===== config.mk =====
export PLATFORM = asap7
export DESIGN_NAME = if_pc_queue
export DESIGN_NICKNAME = d
export VERILOG_FILES = /design/src/rtl/if_pc_queue.sv
export SDC_FILE = /design/constraint.sdc
export NUM_CORES = 1
export LEC_CHECK = 0
export BUFFER_PORTS_ARGS = -buffer_cell BUFx2_ASAP7_75t_R
export CAP_MARGIN = 15
export CORE_UTILIZATION = 62
export CORNER = TC
export DETAILED_ROUTE_END_ITERATION = 10
export GPL_ROUTABILITY_DRIVEN = 1
export PLACE_DENSITY = 0.91
export SYNTH_ARGS = -nofsm -noshare
export SYNTH_HDL_FRONTEND = slang
export SYNTH_SLANG_ARGS = --single-unit

===== constraint.sdc =====
# times in ps, capacitances in fF
create_clock -name clk -period 577 [get_ports clk]
set_input_delay 0 -clock clk [delete_from_list [all_inputs] [get_ports clk]]
set_output_delay 0 -clock clk [all_outputs]
set_load 1 [all_outputs]

===== src/rtl/if_pc_queue.sv =====
// if_pc_queue: IF-stage fetch-group PC generator feeding a DEPTH-entry FIFO.
// Define IF_ADEF_CHECK_EN to keep misaligned targets and flag them on out_adef.
module if_pc_queue #(
  parameter logic [31:0] RESET_PC    = 32'h1C000000,
  parameter int          FETCH_WIDTH = 2,
  parameter int          DEPTH       = 4
) (
  input  logic                             clk,
  input  logic                             reset,
  input  logic                             excp_flush,
  input  logic                             excp_tlbrefill,
  input  logic [31:0]                      eentry,
  input  logic [31:0]                      tlbentry,
  input  logic                             ertn_flush,
  input  logic [31:0]                      era,
  input  logic                             br_flush,
  input  logic [31:0]                      br_target,
  input  logic                             stall,
  output logic                             out_valid,
  input  logic                             out_ready,
  output logic [31:0]                      out_pc,
  output logic [FETCH_WIDTH-1:0]           out_mask,
  output logic                             out_adef,
  output logic [$clog2(DEPTH+1)-1:0]       count
);
  localparam int GB = 4 * FETCH_WIDTH;
  localparam int PW = $clog2(DEPTH);
  localparam int CW = $clog2(DEPTH + 1);
  localparam logic [31:0] GB_MASK = 32'(GB - 1);
  localparam logic [CW-1:0] FULL = CW'(DEPTH);
`ifdef IF_ADEF_CHECK_EN
  localparam logic [31:0] PC_KEEP = 32'hFFFFFFFF;
`else
  localparam logic [31:0] PC_KEEP = 32'hFFFFFFFC;
`endif

  logic [31:0]            gen_pc, target, slot, next_pc;
  logic                   redirect, enq, deq, adef, hold;
  logic [FETCH_WIDTH-1:0] mask;
  logic [31:0]            pc_mem   [DEPTH];
  logic [FETCH_WIDTH-1:0] mask_mem [DEPTH];
  logic                   adef_mem [DEPTH];
  logic [PW-1:0]          wr_ptr, rd_ptr;
  logic [CW-1:0]          cnt;

  assign out_valid = cnt != '0;
  assign count     = cnt;
  assign out_pc    = out_valid ? pc_mem[rd_ptr] : '0;
  assign out_mask  = out_valid ? mask_mem[rd_ptr] : '0;
  assign out_adef  = out_valid & adef_mem[rd_ptr];

  always_comb begin
    redirect = excp_flush | ertn_flush | br_flush;
    target   = excp_flush ? (excp_tlbrefill ? tlbentry : eentry) : ertn_flush ? era : br_target;
    slot     = (gen_pc >> 2) & 32'(FETCH_WIDTH - 1);
    next_pc  = (gen_pc & ~GB_MASK) + 32'(GB);
    enq      = !redirect && !stall && !hold && cnt < FULL;
    deq      = !redirect && out_valid && out_ready;
    mask     = '0;
    for (int i = 0; i < FETCH_WIDTH; i++) mask[i] = 32'(i) >= slot;
  end

`ifdef IF_ADEF_CHECK_EN
  assign adef = gen_pc[1:0] != 2'b00;
  // A misaligned group stops generation until software redirects fetch.
  always_ff @(posedge clk or posedge reset)
    if (reset) hold <= 1'b0;
    else if (redirect) hold <= 1'b0;
    else if (enq && adef) hold <= 1'b1;
`else
  assign adef = 1'b0;
  assign hold = 1'b0;
`endif

  always_ff @(posedge clk or posedge reset)
    if (reset) begin
      gen_pc <= RESET_PC & PC_KEEP;
      wr_ptr <= '0;
      rd_ptr <= '0;
      cnt    <= '0;
    end else if (redirect) begin
      gen_pc <= target & PC_KEEP;
      wr_ptr <= '0;
      rd_ptr <= '0;
      cnt    <= '0;
    end else begin
      if (enq) begin
        gen_pc <= next_pc;
        wr_ptr <= wr_ptr + PW'(1);
      end
      if (deq) rd_ptr <= rd_ptr + PW'(1);
      cnt <= cnt + CW'(enq) - CW'(deq);
    end

  always_ff @(posedge clk)
    if (enq) begin
      pc_mem[wr_ptr]   <= gen_pc;
      mask_mem[wr_ptr] <= mask;
      adef_mem[wr_ptr] <= adef;
    end
endmodule


======== Yosys cells after proc, flatten, opt, wreduce, memory -nomap -nowiden ========
Memories as Yosys holds them, arrays and structs flattened.
Cells that the tools add are included.
operators by class
  add/sub/neg operators ................... 5
  magnitude comparators ................... 3
  muxes and demuxes ....................... 14
  bitwise operators ....................... 3
  reductions and logical operators ........ 9
operators by type and width
  operator               number
  $mux 32                6
  $add 32x4->32 const B  1
  $mux 2                 5
  $add 2x1->2 const B    2
  $logic_and 1x1->1      4
  $reduce_bool 2->1      2
  $add 3x1->3            1
  $lt 3x3->1 const B     1
  $mux 3                 1
  $reduce_bool 3->1      1
  $sub 3x1->3            1
  $ge 1x1->1 const A     2
  $logic_not 1->1        2
  $mux 1                 2
  $or 1x1->1             2
  $and 1x1->1 const B    1
word-level totals
  register bits after elaboration ......... 39
  RAM bits ................................ 136
  output and inout port bits .............. 39
  word-level logic and storage cells ...... 40
  memories kept ........................... 2
memories
  name      words  bits a word  rd ports  clocked after Yosys merged registers in  wr ports  RTL line  RTL
  pc_mem    4      32           1         0                                        1         40        logic [31:0] pc_mem [DEPTH];
  mask_mem  4      2            1         0                                        1         41        logic [FETCH_WIDTH-1:0] mask_mem [DEPTH];

======== Longest topological paths before layout ========
Gate-level depths: netlist (run 1).
  word-level depth ........................ 8
  gate-level depth with buffers ........... 8
  gate-level depth less buffers ........... 7

======== Least setup slack after synthesis (run 1) ========
Ideal clock, no wire load.
  kind .................................... register to register
  start ................................... reg gen_pc[7]
  end ..................................... reg gen_pc[23]
  arrival ................................. 293.9 ps
  slack ................................... 264.3 ps
  cell stages (with the launch flop) ...... 8
  path buffers ............................ 2
  clock period less this slack ............ 312.7 ps
  cell sequence ........................... DFFASRHQNx1 BUFx6f OR4x1 OR4x1 BUFx6f OR4x1 XOR2x2 OA22x2
between the ends
  longest elaborated chain between the ends .. 3
RTL lines
  element                 RTL line  RTL
  start, declared         37        logic [31:0] gen_pc, target, slot, next_pc;
  start signal, assigned  77        gen_pc <= RESET_PC & PC_KEEP;
  start signal, assigned  82        gen_pc <= target & PC_KEEP;
  start signal, assigned  88        gen_pc <= next_pc;
  $add 32x4->32           56        next_pc = (gen_pc & ~GB_MASK) + 32'(GB);
  $mux 32                 87        if (enq) begin
  $mux 32                 81        end else if (redirect) begin
No other way between the ends. The select of a mux whose other input is x is not followed.
A chain may end at the register's enable or synchronous reset.

======== Worst setup path in the final report (run 1) ========
  start ................................... reg cnt[2], in the netlist count[2]
  end ..................................... mem pc_mem[2][10]
between the ends
  longest elaborated chain between the ends .. 4
RTL lines
  element                 RTL line  RTL
  start, declared         44        logic [CW-1:0] cnt;
  start signal, assigned  92        cnt <= cnt + CW'(enq) - CW'(deq);
  $lt 3x3->1              57        enq = !redirect && !stall && !hold && cnt < FULL;
  $logic_and 1x1->1       57
  $mux 1 (2 in series)    --
  end, declared           40
No other way between the ends.

==> results of run 1 <==
power by group through the flow:
stage                     Combinational (mW)  Sequential, mW  Clock (mW)
after floorplan                        0.133           0.392           0
after global placement                 0.140           0.408           0
after detailed placement               0.142           0.408           0
after CTS                              0.164           0.399       0.298
after global routing                   0.175           0.401       0.308
final                                  0.168           0.400       0.300
layout make-up:
type / instances / area, um^2 / area share (%)
Clock buffer: 26 / 4.83 / 3.01
Inverter: 87 / 3.81 / 2.38
Multi-Input combinational cell: 719 / 72.2 / 45.1
Clock inverter: 6 / 0.481 / 0.300
Sequential cell: 161 / 50.2 / 31.3
Tie cell: 40 / 1.75 / 1.09
Tap cell: 108 / 3.15 / 1.97
Timing Repair Buffer: 319 / 23.7 / 14.8
how the worst min path moves through the flow:
stage,startpoint,end,slack [ps],depth (start not counted)
floorplan,eentry[3],gen_pc[3],25,2
global placement,eentry[3],gen_pc[3],42,3
detailed placement,eentry[3],gen_pc[3],43,3
CTS,tlbentry[27],gen_pc[27],0.9,5
global route,eentry[17],gen_pc[17],0.003,6
finish,eentry[17],gen_pc[17],6,6
worst max-delay path, delay by kind of cell, from the launching register on:
kind | cells | cell delay (ps)
AOI/OAI and AO/OA | 1 | 19
DFF | 1 | 83
and+or+nand+nor | 2 | 167
buffers and inverters | 2 | 119
layer usage:
layer	GRT usage, %	part of all wire, %
M5	3.34	2.7
M7	0	0
M6	0	0
M2	27.7	31
M4	5.67	14
M3	29.8	52
logic make-up (layout without fill, tap and decap cells):
| logic type | Yosys count | count (layout) | share of synthesized area (%) |
|---|---|---|---|
| compound gates | 335 | 335 | 27.1 |
| xor+xnor | 22 | 22 | 2.63 |
| fa+ha+maj | 2 | 2 | 0.250 |
| buf+inv | 186 | 438 | 8.55 |
| flops | 161 | 161 | 37.5 |
| other cells | 2 | 40 | 0.0653 |
| simple gates | 360 | 360 | 24.0 |
stage by stage:
stage	utilization (%)	power (mW)
global placement	67.7	0.547
CTS	75.0	0.861
detailed placement	67.7	0.550
global route	75.1	0.884
floorplan	-	0.525
finish	75.1	0.868
placed cells by master, fill, tap and decap left out, types with 13 or more instances in the layout:
cell,netlist,final
TIEHIx1,1,37
OA211x2,89,89
AND3x1,13,13
OR2x2,25,25
OR3x1,41,41
XOR2x2,18,18
OR4x1,15,15
AND2x2,108,108
BUFx10,0,18
OA21x2,109,109
AO21x1,61,61
BUFx2,83,306
DFFHQNx1,124,124
DFFASRHQNx1,37,37
AOI21x1,52,52
INVx1,87,87
NAND2x1,144,144
registers in the layout, summed over array words and instances (netlist names):
signal	flops
wr_ptr	2
mask_mem	4
pc_mem	120
gen_pc	30
rd_ptr	2
count	3
==> flow_summary.yaml, run 1 <==
outcome:
  status: "finished, final reports clean"
power:
  switching_share_pct: 26.2
  p_seq_share_pct: 46.1
  power_frac_comb_pct: 19.4
  p_per_area_nw_per_um2: 5420
  clkPwrFrac_pct: 34.5
  peakVddDrop_mv: 2.15
  p_sw_mw: 0.228
  p_leak_nw: 148
  p_int_mw: 0.640
final_layout:
  drive_above_1_share_pct: 52.4
  fin_area_um2: 160
  antenna_cells: 0
  area_growth_pct: 19.5
  stdcell_count: 1466
  nFillCells: 842
  final_nets: 1482
floorplan:
  initial_core_util_pct: 62.8
  core-area_um2: 213
  fp.dieH_um: 16.7
  die_area_um2: 279
  die_w_um: 16.7
  fp-row-count: 54
  ios: 175
min_path:
  hold_class: "input port to register"
yosys:
  ys_warn_count: 1
  yosysUniqueCellTypes: 36
  yosys.area.top_type_share_pct: 27.0
  seq_area_frac_synth_pct: 37.5
  synth_top_cell_by_area: "DFFHQNx1"
  synth_area_leaders: "DFFHQNx1 27%, DFFASRHQNx1 10%, NAND2x1 9.4%, OA21x2 8.3%, OA211x2 7.7%"
  ys_ff_latch: 161
  postSynthCellCount: 1068
  yosysMostFrequentCell: "NAND2x1"
  async_flop_share_pct: 23.0
  syn_area_um2: 134
  avgSynthCellArea_um2: 0.125
  synthTopCellsByCount: "144 x NAND2x1, 124 x DFFHQNx1, 109 x OA21x2"
  ys.flop_type: "DFFHQNx1"
timing:
  maxSlewViolCount: 0
  relSlewSlack_pct: 25.6
  finalCriticalPeriod_ps: 419
  setup_ws_ps: 158
  fin_crit_sh_pct: 72.6
  tns_ps: 0
  tightest_slew_ps: 238
  skew_ps: 8.26
  setup_viol: 0
  rsz0062_at_grt: "false"
  finalHoldViolations: 0
  whs_ps: 5.54
  max_freq_ghz: 2.39
critical_path:
  worst_r2r_startpoint: "count[2]"
  crit_end: "pc_mem[2][10]"
  cp.arrival_ps: 489
  worst_r2r_path_depth: 5
  critical-path-max-stage-delay_ps: 112
  cpMostUsedCell: "OR3x1"
  r2r_slack_ps: 158
  worst_setup_path_start_kind: "register"
  crit_start: "count[2]"
  cp.required_ps: 647
  path_cells: "INVx1 > OR3x1 > OR3x1 > BUFx3 > AOI21x1"
  setup.worst_path.end_class: "register"
  r2r-end: "pc_mem[2][10]"
  slowest_stage: "OR3x1"
  crit_type: "register to register"
  crit_fanout: 24
drt:
  viasPerCell: 7.44
  ant_nets: 0
  drc: 0
  routed_wl_mm: 3.18
  drt_iter0_markers: 243
  dr.pass1.iters: 7
  wl_m2_mm: 1.00
  wl_per_cell_um: 2.17
  wl_m4_um: 450
  num_vias: 10911
  dr_wl_m3_mm: 1.64
clocking:
  holdBufCountCts: 140
  clockBufferDepth: 2
  h-tree-depth: 4
  cts_setup_buffers: 0
  cts_tree: "done"
  insertion_delay_ps: 89
  numCtsBuffers: 17
  cts.sinks: 161
  clk_pin_slew_ps: 16
  cts_resized: 0
  clk_root_buffer_cell: "BUFx4"
grt:
  grt_pass1_wl_mm: 5.01
  grt_remaining_overflow: 0
  gr-usage-all-layers_pct: 13.7
  grt_max_degree: 93
  grt_pass1_vias: 10353
placed_design:
  dp_hpwl_mm: 1.93
  post_dp_cell_area_um2: 145
  portBuffers: 163
  dp_cells: 1293
  dp_slack_ps: 161
  place_congestion: 0.566
run:
  maxCapViolations: 0
Power figures use the tool's default switching activity.
==> run 2: changes to the inputs <==
- CORE_UTILIZATION: 62 -> 52
- PLACE_DENSITY: 0.91 -> 0.82
- clock period: 577 -> 370 ps (I/O delays scaled with it)
==> run 2 against run 1 <==
  * Final area is 2.1% higher
  * Die area is 17% higher
  * Clock power up 70%
  * Power up 62%
  * Core utilization shrank 11 points
  * Final cell count is 2.5% higher
  * Critical path depth stayed put
  * Register-to-register slack got worse by 130 ps
  * Count of clock-buffer cells in the layout increased by 1
  * Critical path type is now register to output port
==> flow_summary.yaml, run 2 (synthesis results as in run 1) <==
outcome:
  status: "finished, final reports clean"
drt:
  viasPerCell: 7.05
  num_vias: 10591
  drt_iter0_markers: 221
  dr.pass1.iters: 4
  wl_per_cell_um: 2.00
  routed_wl_mm: 3.00
  ant_nets: 0
  drc: 0
placed_design:
  portBuffers: 163
  post_dp_cell_area_um2: 147
  dp_slack_ps: 53.8
  place_congestion: 0.595
  dp_hpwl_mm: 2.01
timing:
  finalCriticalPeriod_ps: 363
  skew_ps: 5.87
  max_freq_ghz: 2.75
  fin_crit_sh_pct: 98.2
  setup_ws_ps: 6.79
  relSlewSlack_pct: 45.5
  maxSlewViolCount: 0
  tns_ps: 0
  whs_ps: 2.91
  finalHoldViolations: 0
  tightest_slew_ps: 175
  setup_viol: 0
  rsz0062_at_grt: "false"
clocking:
  cts_tree: "done"
  clk_pin_slew_ps: 15
  cts.sinks: 161
  clockBufferDepth: 2
  insertion_delay_ps: 85
  numCtsBuffers: 17
  clk_root_buffer_cell: "BUFx4"
  h-tree-depth: 4
final_layout:
  layout_common_cells: "308 x BUFx2, 144 x NAND2x1, 124 x DFFHQNx1, 109 x OA21x2, 108 x AND2x2"
  largest_register: "pc_mem"
  area_growth_pct: 22.0
  multi_input_area_um2: 72.2
  final_common_cell: "BUFx2"
  final_nets: 1509
  largest_reg_flops: 120
  drive_above_1_share_pct: 53.4
  seq_area_um2: 50.2
  fin_area_um2: 163
  antenna_cells: 0
  nFillCells: 1232
  reg_top3: "pc_mem: 120 flops, gen_pc: 30 flops, mask_mem: 4 flops"
critical_path:
  cp.required_ps: 370
  worst_setup_path_start_kind: "register"
  r2r_slack_ps: 30
  worst_r2r_startpoint: "gen_pc[3]"
  r2r-end: "gen_pc[23]"
  crit_start: "rd_ptr[0]"
  setup.worst_path.end_class: "output port"
  crit_fanout: 124
  crit_end: "out_pc[29]"
  cp.arrival_ps: 363
  crit_type: "register to output port"
  worst_r2r_path_depth: 6
floorplan:
  core-area_um2: 255
  fp-row-count: 59
  ios: 175
  die_area_um2: 326
  fp.dieH_um: 18.1
  initial_core_util_pct: 52.6
  die_w_um: 18.1
grt:
  grt_remaining_overflow: 0
  grt_max_degree: 125
  grt_pass1_vias: 9884
  gr-usage-all-layers_pct: 11.2
  grt_pass1_wl_mm: 4.79
power:
  p_total_mw: 1.40
  p_per_area_nw_per_um2: 8570
  p_leak_nw: 153
  peakVddDrop_mv: 3.20
min_path:
  hold_path_depth: 5
  hold_class: "input port to register"
run:
  maxCapViolations: 0
## run 2: what timing repair did
item | CTS | global route
setup buffers | 0 | 0
resized for setup | 0 | 2
endpoints found under the hold margin | 54 | 0
hold buffers | 142 | 0
endpoints found under the setup margin | 0 | 12
## run 2: metrics by stage
| step | std cells | util (%) |
|---|---|---|
| finish | 1502 | 64.2 |
| global route | 1502 | 64.2 |
| CTS | 1502 | 64.2 |
| detailed placement | 1329 | 57.8 |
| floorplan | 1106 | - |
| global placement | 1329 | 57.8 |
## run 2: worst min path at each step
stage                 start          to
2_1_floorplan     eentry[3]   gen_pc[3]
3_3_place_gp      eentry[3]   gen_pc[3]
3_5_place_dp      eentry[3]   gen_pc[3]
4_1_cts          eentry[29]  gen_pc[29]
5_1_grt        tlbentry[27]  gen_pc[27]
6_report         eentry[29]  gen_pc[29]
## run 2: cell type report
class / instances / share of cell area [%]
sequential: 161 / 30.7
clock inverter: 4 / 0.214
timing repair buffer: 346 / 16.0
inverter: 87 / 2.34
tap: 118 / 2.10
clock buffer: 27 / 3.39
multi-input combinational: 719 / 44.2
tie: 40 / 1.07
## run 2: metal layers
metal,global-route usage (%),wire length (um),vias up
M6,0,0,0
M4,4.78,420,64
M2,24.9,1060,5674
M7,0,0,-
M3,23.1,1470,706
M5,2.09,50,0
M1,-,-,4147
## run 2: power by group
group	total [mW]	leakage (nW)	switching [mW]	internal, mW
Combinational	0.285	110	0.114	0.171
Clock	0.510	8.68	0.195	0.315
Sequential	0.606	33.7	0.0402	0.566
## run 2: worst max-delay path, stage by stage (launching register included)
cell	delay, ps
DFFASRHQNx1	83
BUFx12f	43
NAND2x1	36
OA211x2	33
OA21x2	23
BUFx2	19
==> run 3: changes to the inputs <==
- CTS_BUF_LIST: not set -> BUFx8_ASAP7_75t_R BUFx16f_ASAP7_75t_R
==> run 3 against run 2 <==
  * Routed wire length down 1.1%
  * Via count down 2.7%
  * Final area decreased by 1.3%
  * Critical path type unchanged
==> flow_summary.yaml, run 3 (synthesis results as in run 1) <==
final_layout:
  final_common_cell: "BUFx2"
  fin_util_pct: 63.4
  multi_input_area_um2: 72.2
  seq_area_um2: 50.2
  reg_top3: "pc_mem: 120 flops, gen_pc: 30 flops, mask_mem: 4 flops"
  largest_register: "pc_mem"
  final_nets: 1462
  layout_common_cells: "258 x BUFx2, 144 x NAND2x1, 124 x DFFHQNx1, 109 x OA21x2, 108 x AND2x2"
  antenna_cells: 0
  nFillCells: 1221
  area_growth_pct: 20.4
  largest_reg_flops: 120
  drive_above_1_share_pct: 51.5
placed_design:
  dp_slack_ps: 53.8
  portBuffers: 163
  place_congestion: 0.595
  dp_hpwl_mm: 2.01
critical_path:
  crit_end: "out_pc[3]"
  r2r_slack_ps: 26
  worst_r2r_path_depth: 6
  worst_setup_path_start_kind: "register"
  crit_fanout: 124
  cp.required_ps: 370
  r2r-end: "gen_pc[23]"
  cp.arrival_ps: 369
  worst_r2r_startpoint: "gen_pc[3]"
  crit_start: "rd_ptr[0]"
  setup.worst_path.end_class: "output port"
  crit_type: "register to output port"
drt:
  dr_wl_m3_mm: 1.45
  routed_wl_mm: 2.97
  ant_nets: 0
  viasPerCell: 7.08
  drt_iter0_markers: 204
  wl_per_cell_um: 2.04
  wl_m2_mm: 1.05
  num_vias: 10305
  wl_m4_um: 423
  dr.pass1.iters: 4
  drc: 0
floorplan:
  core-area_um2: 255
  fp.dieH_um: 18.1
  fp-row-count: 59
  ios: 175
  die_area_um2: 326
  die_w_um: 18.1
  initial_core_util_pct: 52.6
timing:
  rsz0062_at_grt: "false"
  fin_crit_sh_pct: 99.7
  relSlewSlack_pct: 35.9
  setup_viol: 0
  max_freq_ghz: 2.71
  tightest_slew_ps: 205
  setup_ws_ps: 1.25
  finalCriticalPeriod_ps: 369
  tns_ps: 0
  finalHoldViolations: 0
  maxSlewViolCount: 0
  whs_ps: 0.725
  skew_ps: 10.2
run:
  maxCapViolations: 0
power:
  peakVddDrop_mv: 4.80
  p_leak_nw: 152
  p_total_mw: 1.49
  p_per_area_nw_per_um2: 9220
grt:
  grt_pass1_wl_mm: 4.66
  grt_remaining_overflow: 0
  grt_pass1_vias: 9659
  grt_max_degree: 125
  gr-usage-all-layers_pct: 11.0
clocking:
  cts_tree: "done"
  clockBufferDepth: 2
  cts.sinks: 161
  clk_pin_slew_ps: 13
  cts_resized: 0
  clk_root_buffer_cell: "BUFx8"
  numCtsBuffers: 17
  h-tree-depth: 4
  insertion_delay_ps: 82
outcome:
  status: "finished, final reports clean"
min_path:
  hold_class: "input port to asynchronous set/reset pin"
-- run 3: cell count changes in the layout (fill, tap and decap cells not counted), sizes merged --
cell	delta
INV	+5
BUF	-52
-- run 3: worst min-delay path by stage --
| stage | from | to | slack (ps) |
|---|---|---|---|
| 2_1_floorplan | eentry[3] | gen_pc[3] | 25 |
| 3_3_place_gp | eentry[3] | gen_pc[3] | 42 |
| 3_5_place_dp | eentry[3] | gen_pc[3] | 43 |
| 4_1_cts | eentry[21] | gen_pc[21] | 0.08 |
| 5_1_grt | eentry[8] | gen_pc[8] | -0.2 |
| 6_report | reset | wr_ptr[1] | 0.7 |
-- run 3: repair_timing --
item                                   in CTS  in global routing
setup buffers                               0                  0
endpoints found under the hold margin      48                 11
hold buffers                               80                 15
-- run 3: power by group --
group / total [mW] / leakage (nW) / switching, mW / internal (mW)
Clock: 0.606 / 11.1 / 0.221 / 0.385
Combinational: 0.272 / 107 / 0.110 / 0.162
Sequential: 0.609 / 33.7 / 0.0403 / 0.568
Total: 1.49 / 152 / 0.372 / 1.12
-- run 3: worst max-delay path, cell delays in order (launching register included) --
cell,delay [ps]
DFFASRHQNx1,78
BUFx10,53
NAND2x1,39
OA211x2,32
OA21x2,23
BUFx2,19
-- run 3: cell type report --
class / instances / share of cell area, %
clock buffers: 22 / 4.10
inverters: 87 / 2.36
repair buffers: 299 / 14.1
well taps: 118 / 2.13
flip-flops and latches: 161 / 31.1
multi-input cells: 719 / 44.8
tie cells: 40 / 1.08
clock inverters: 9 / 0.380
-- run 3: metal layers --
metal  share of wire (%)  vias to the layer above  track usage (%)
M2                    35                     5499             24.5
M6                     0                        0                0
M7                     0                        -                0
M4                    14                       74             5.06
M1                     -                     4053                -
M5                   1.6                        0             2.08
M3                    49                      679             22.1
-- run 3: per-stage QoR --
step	instances	cell area (um^2)
2_1_floorplan	1106	136
3_3_place_gp	1329	147
3_5_place_dp	1329	147
4_1_cts	1440	160
5_1_grt	1455	161
6_report	1455	161
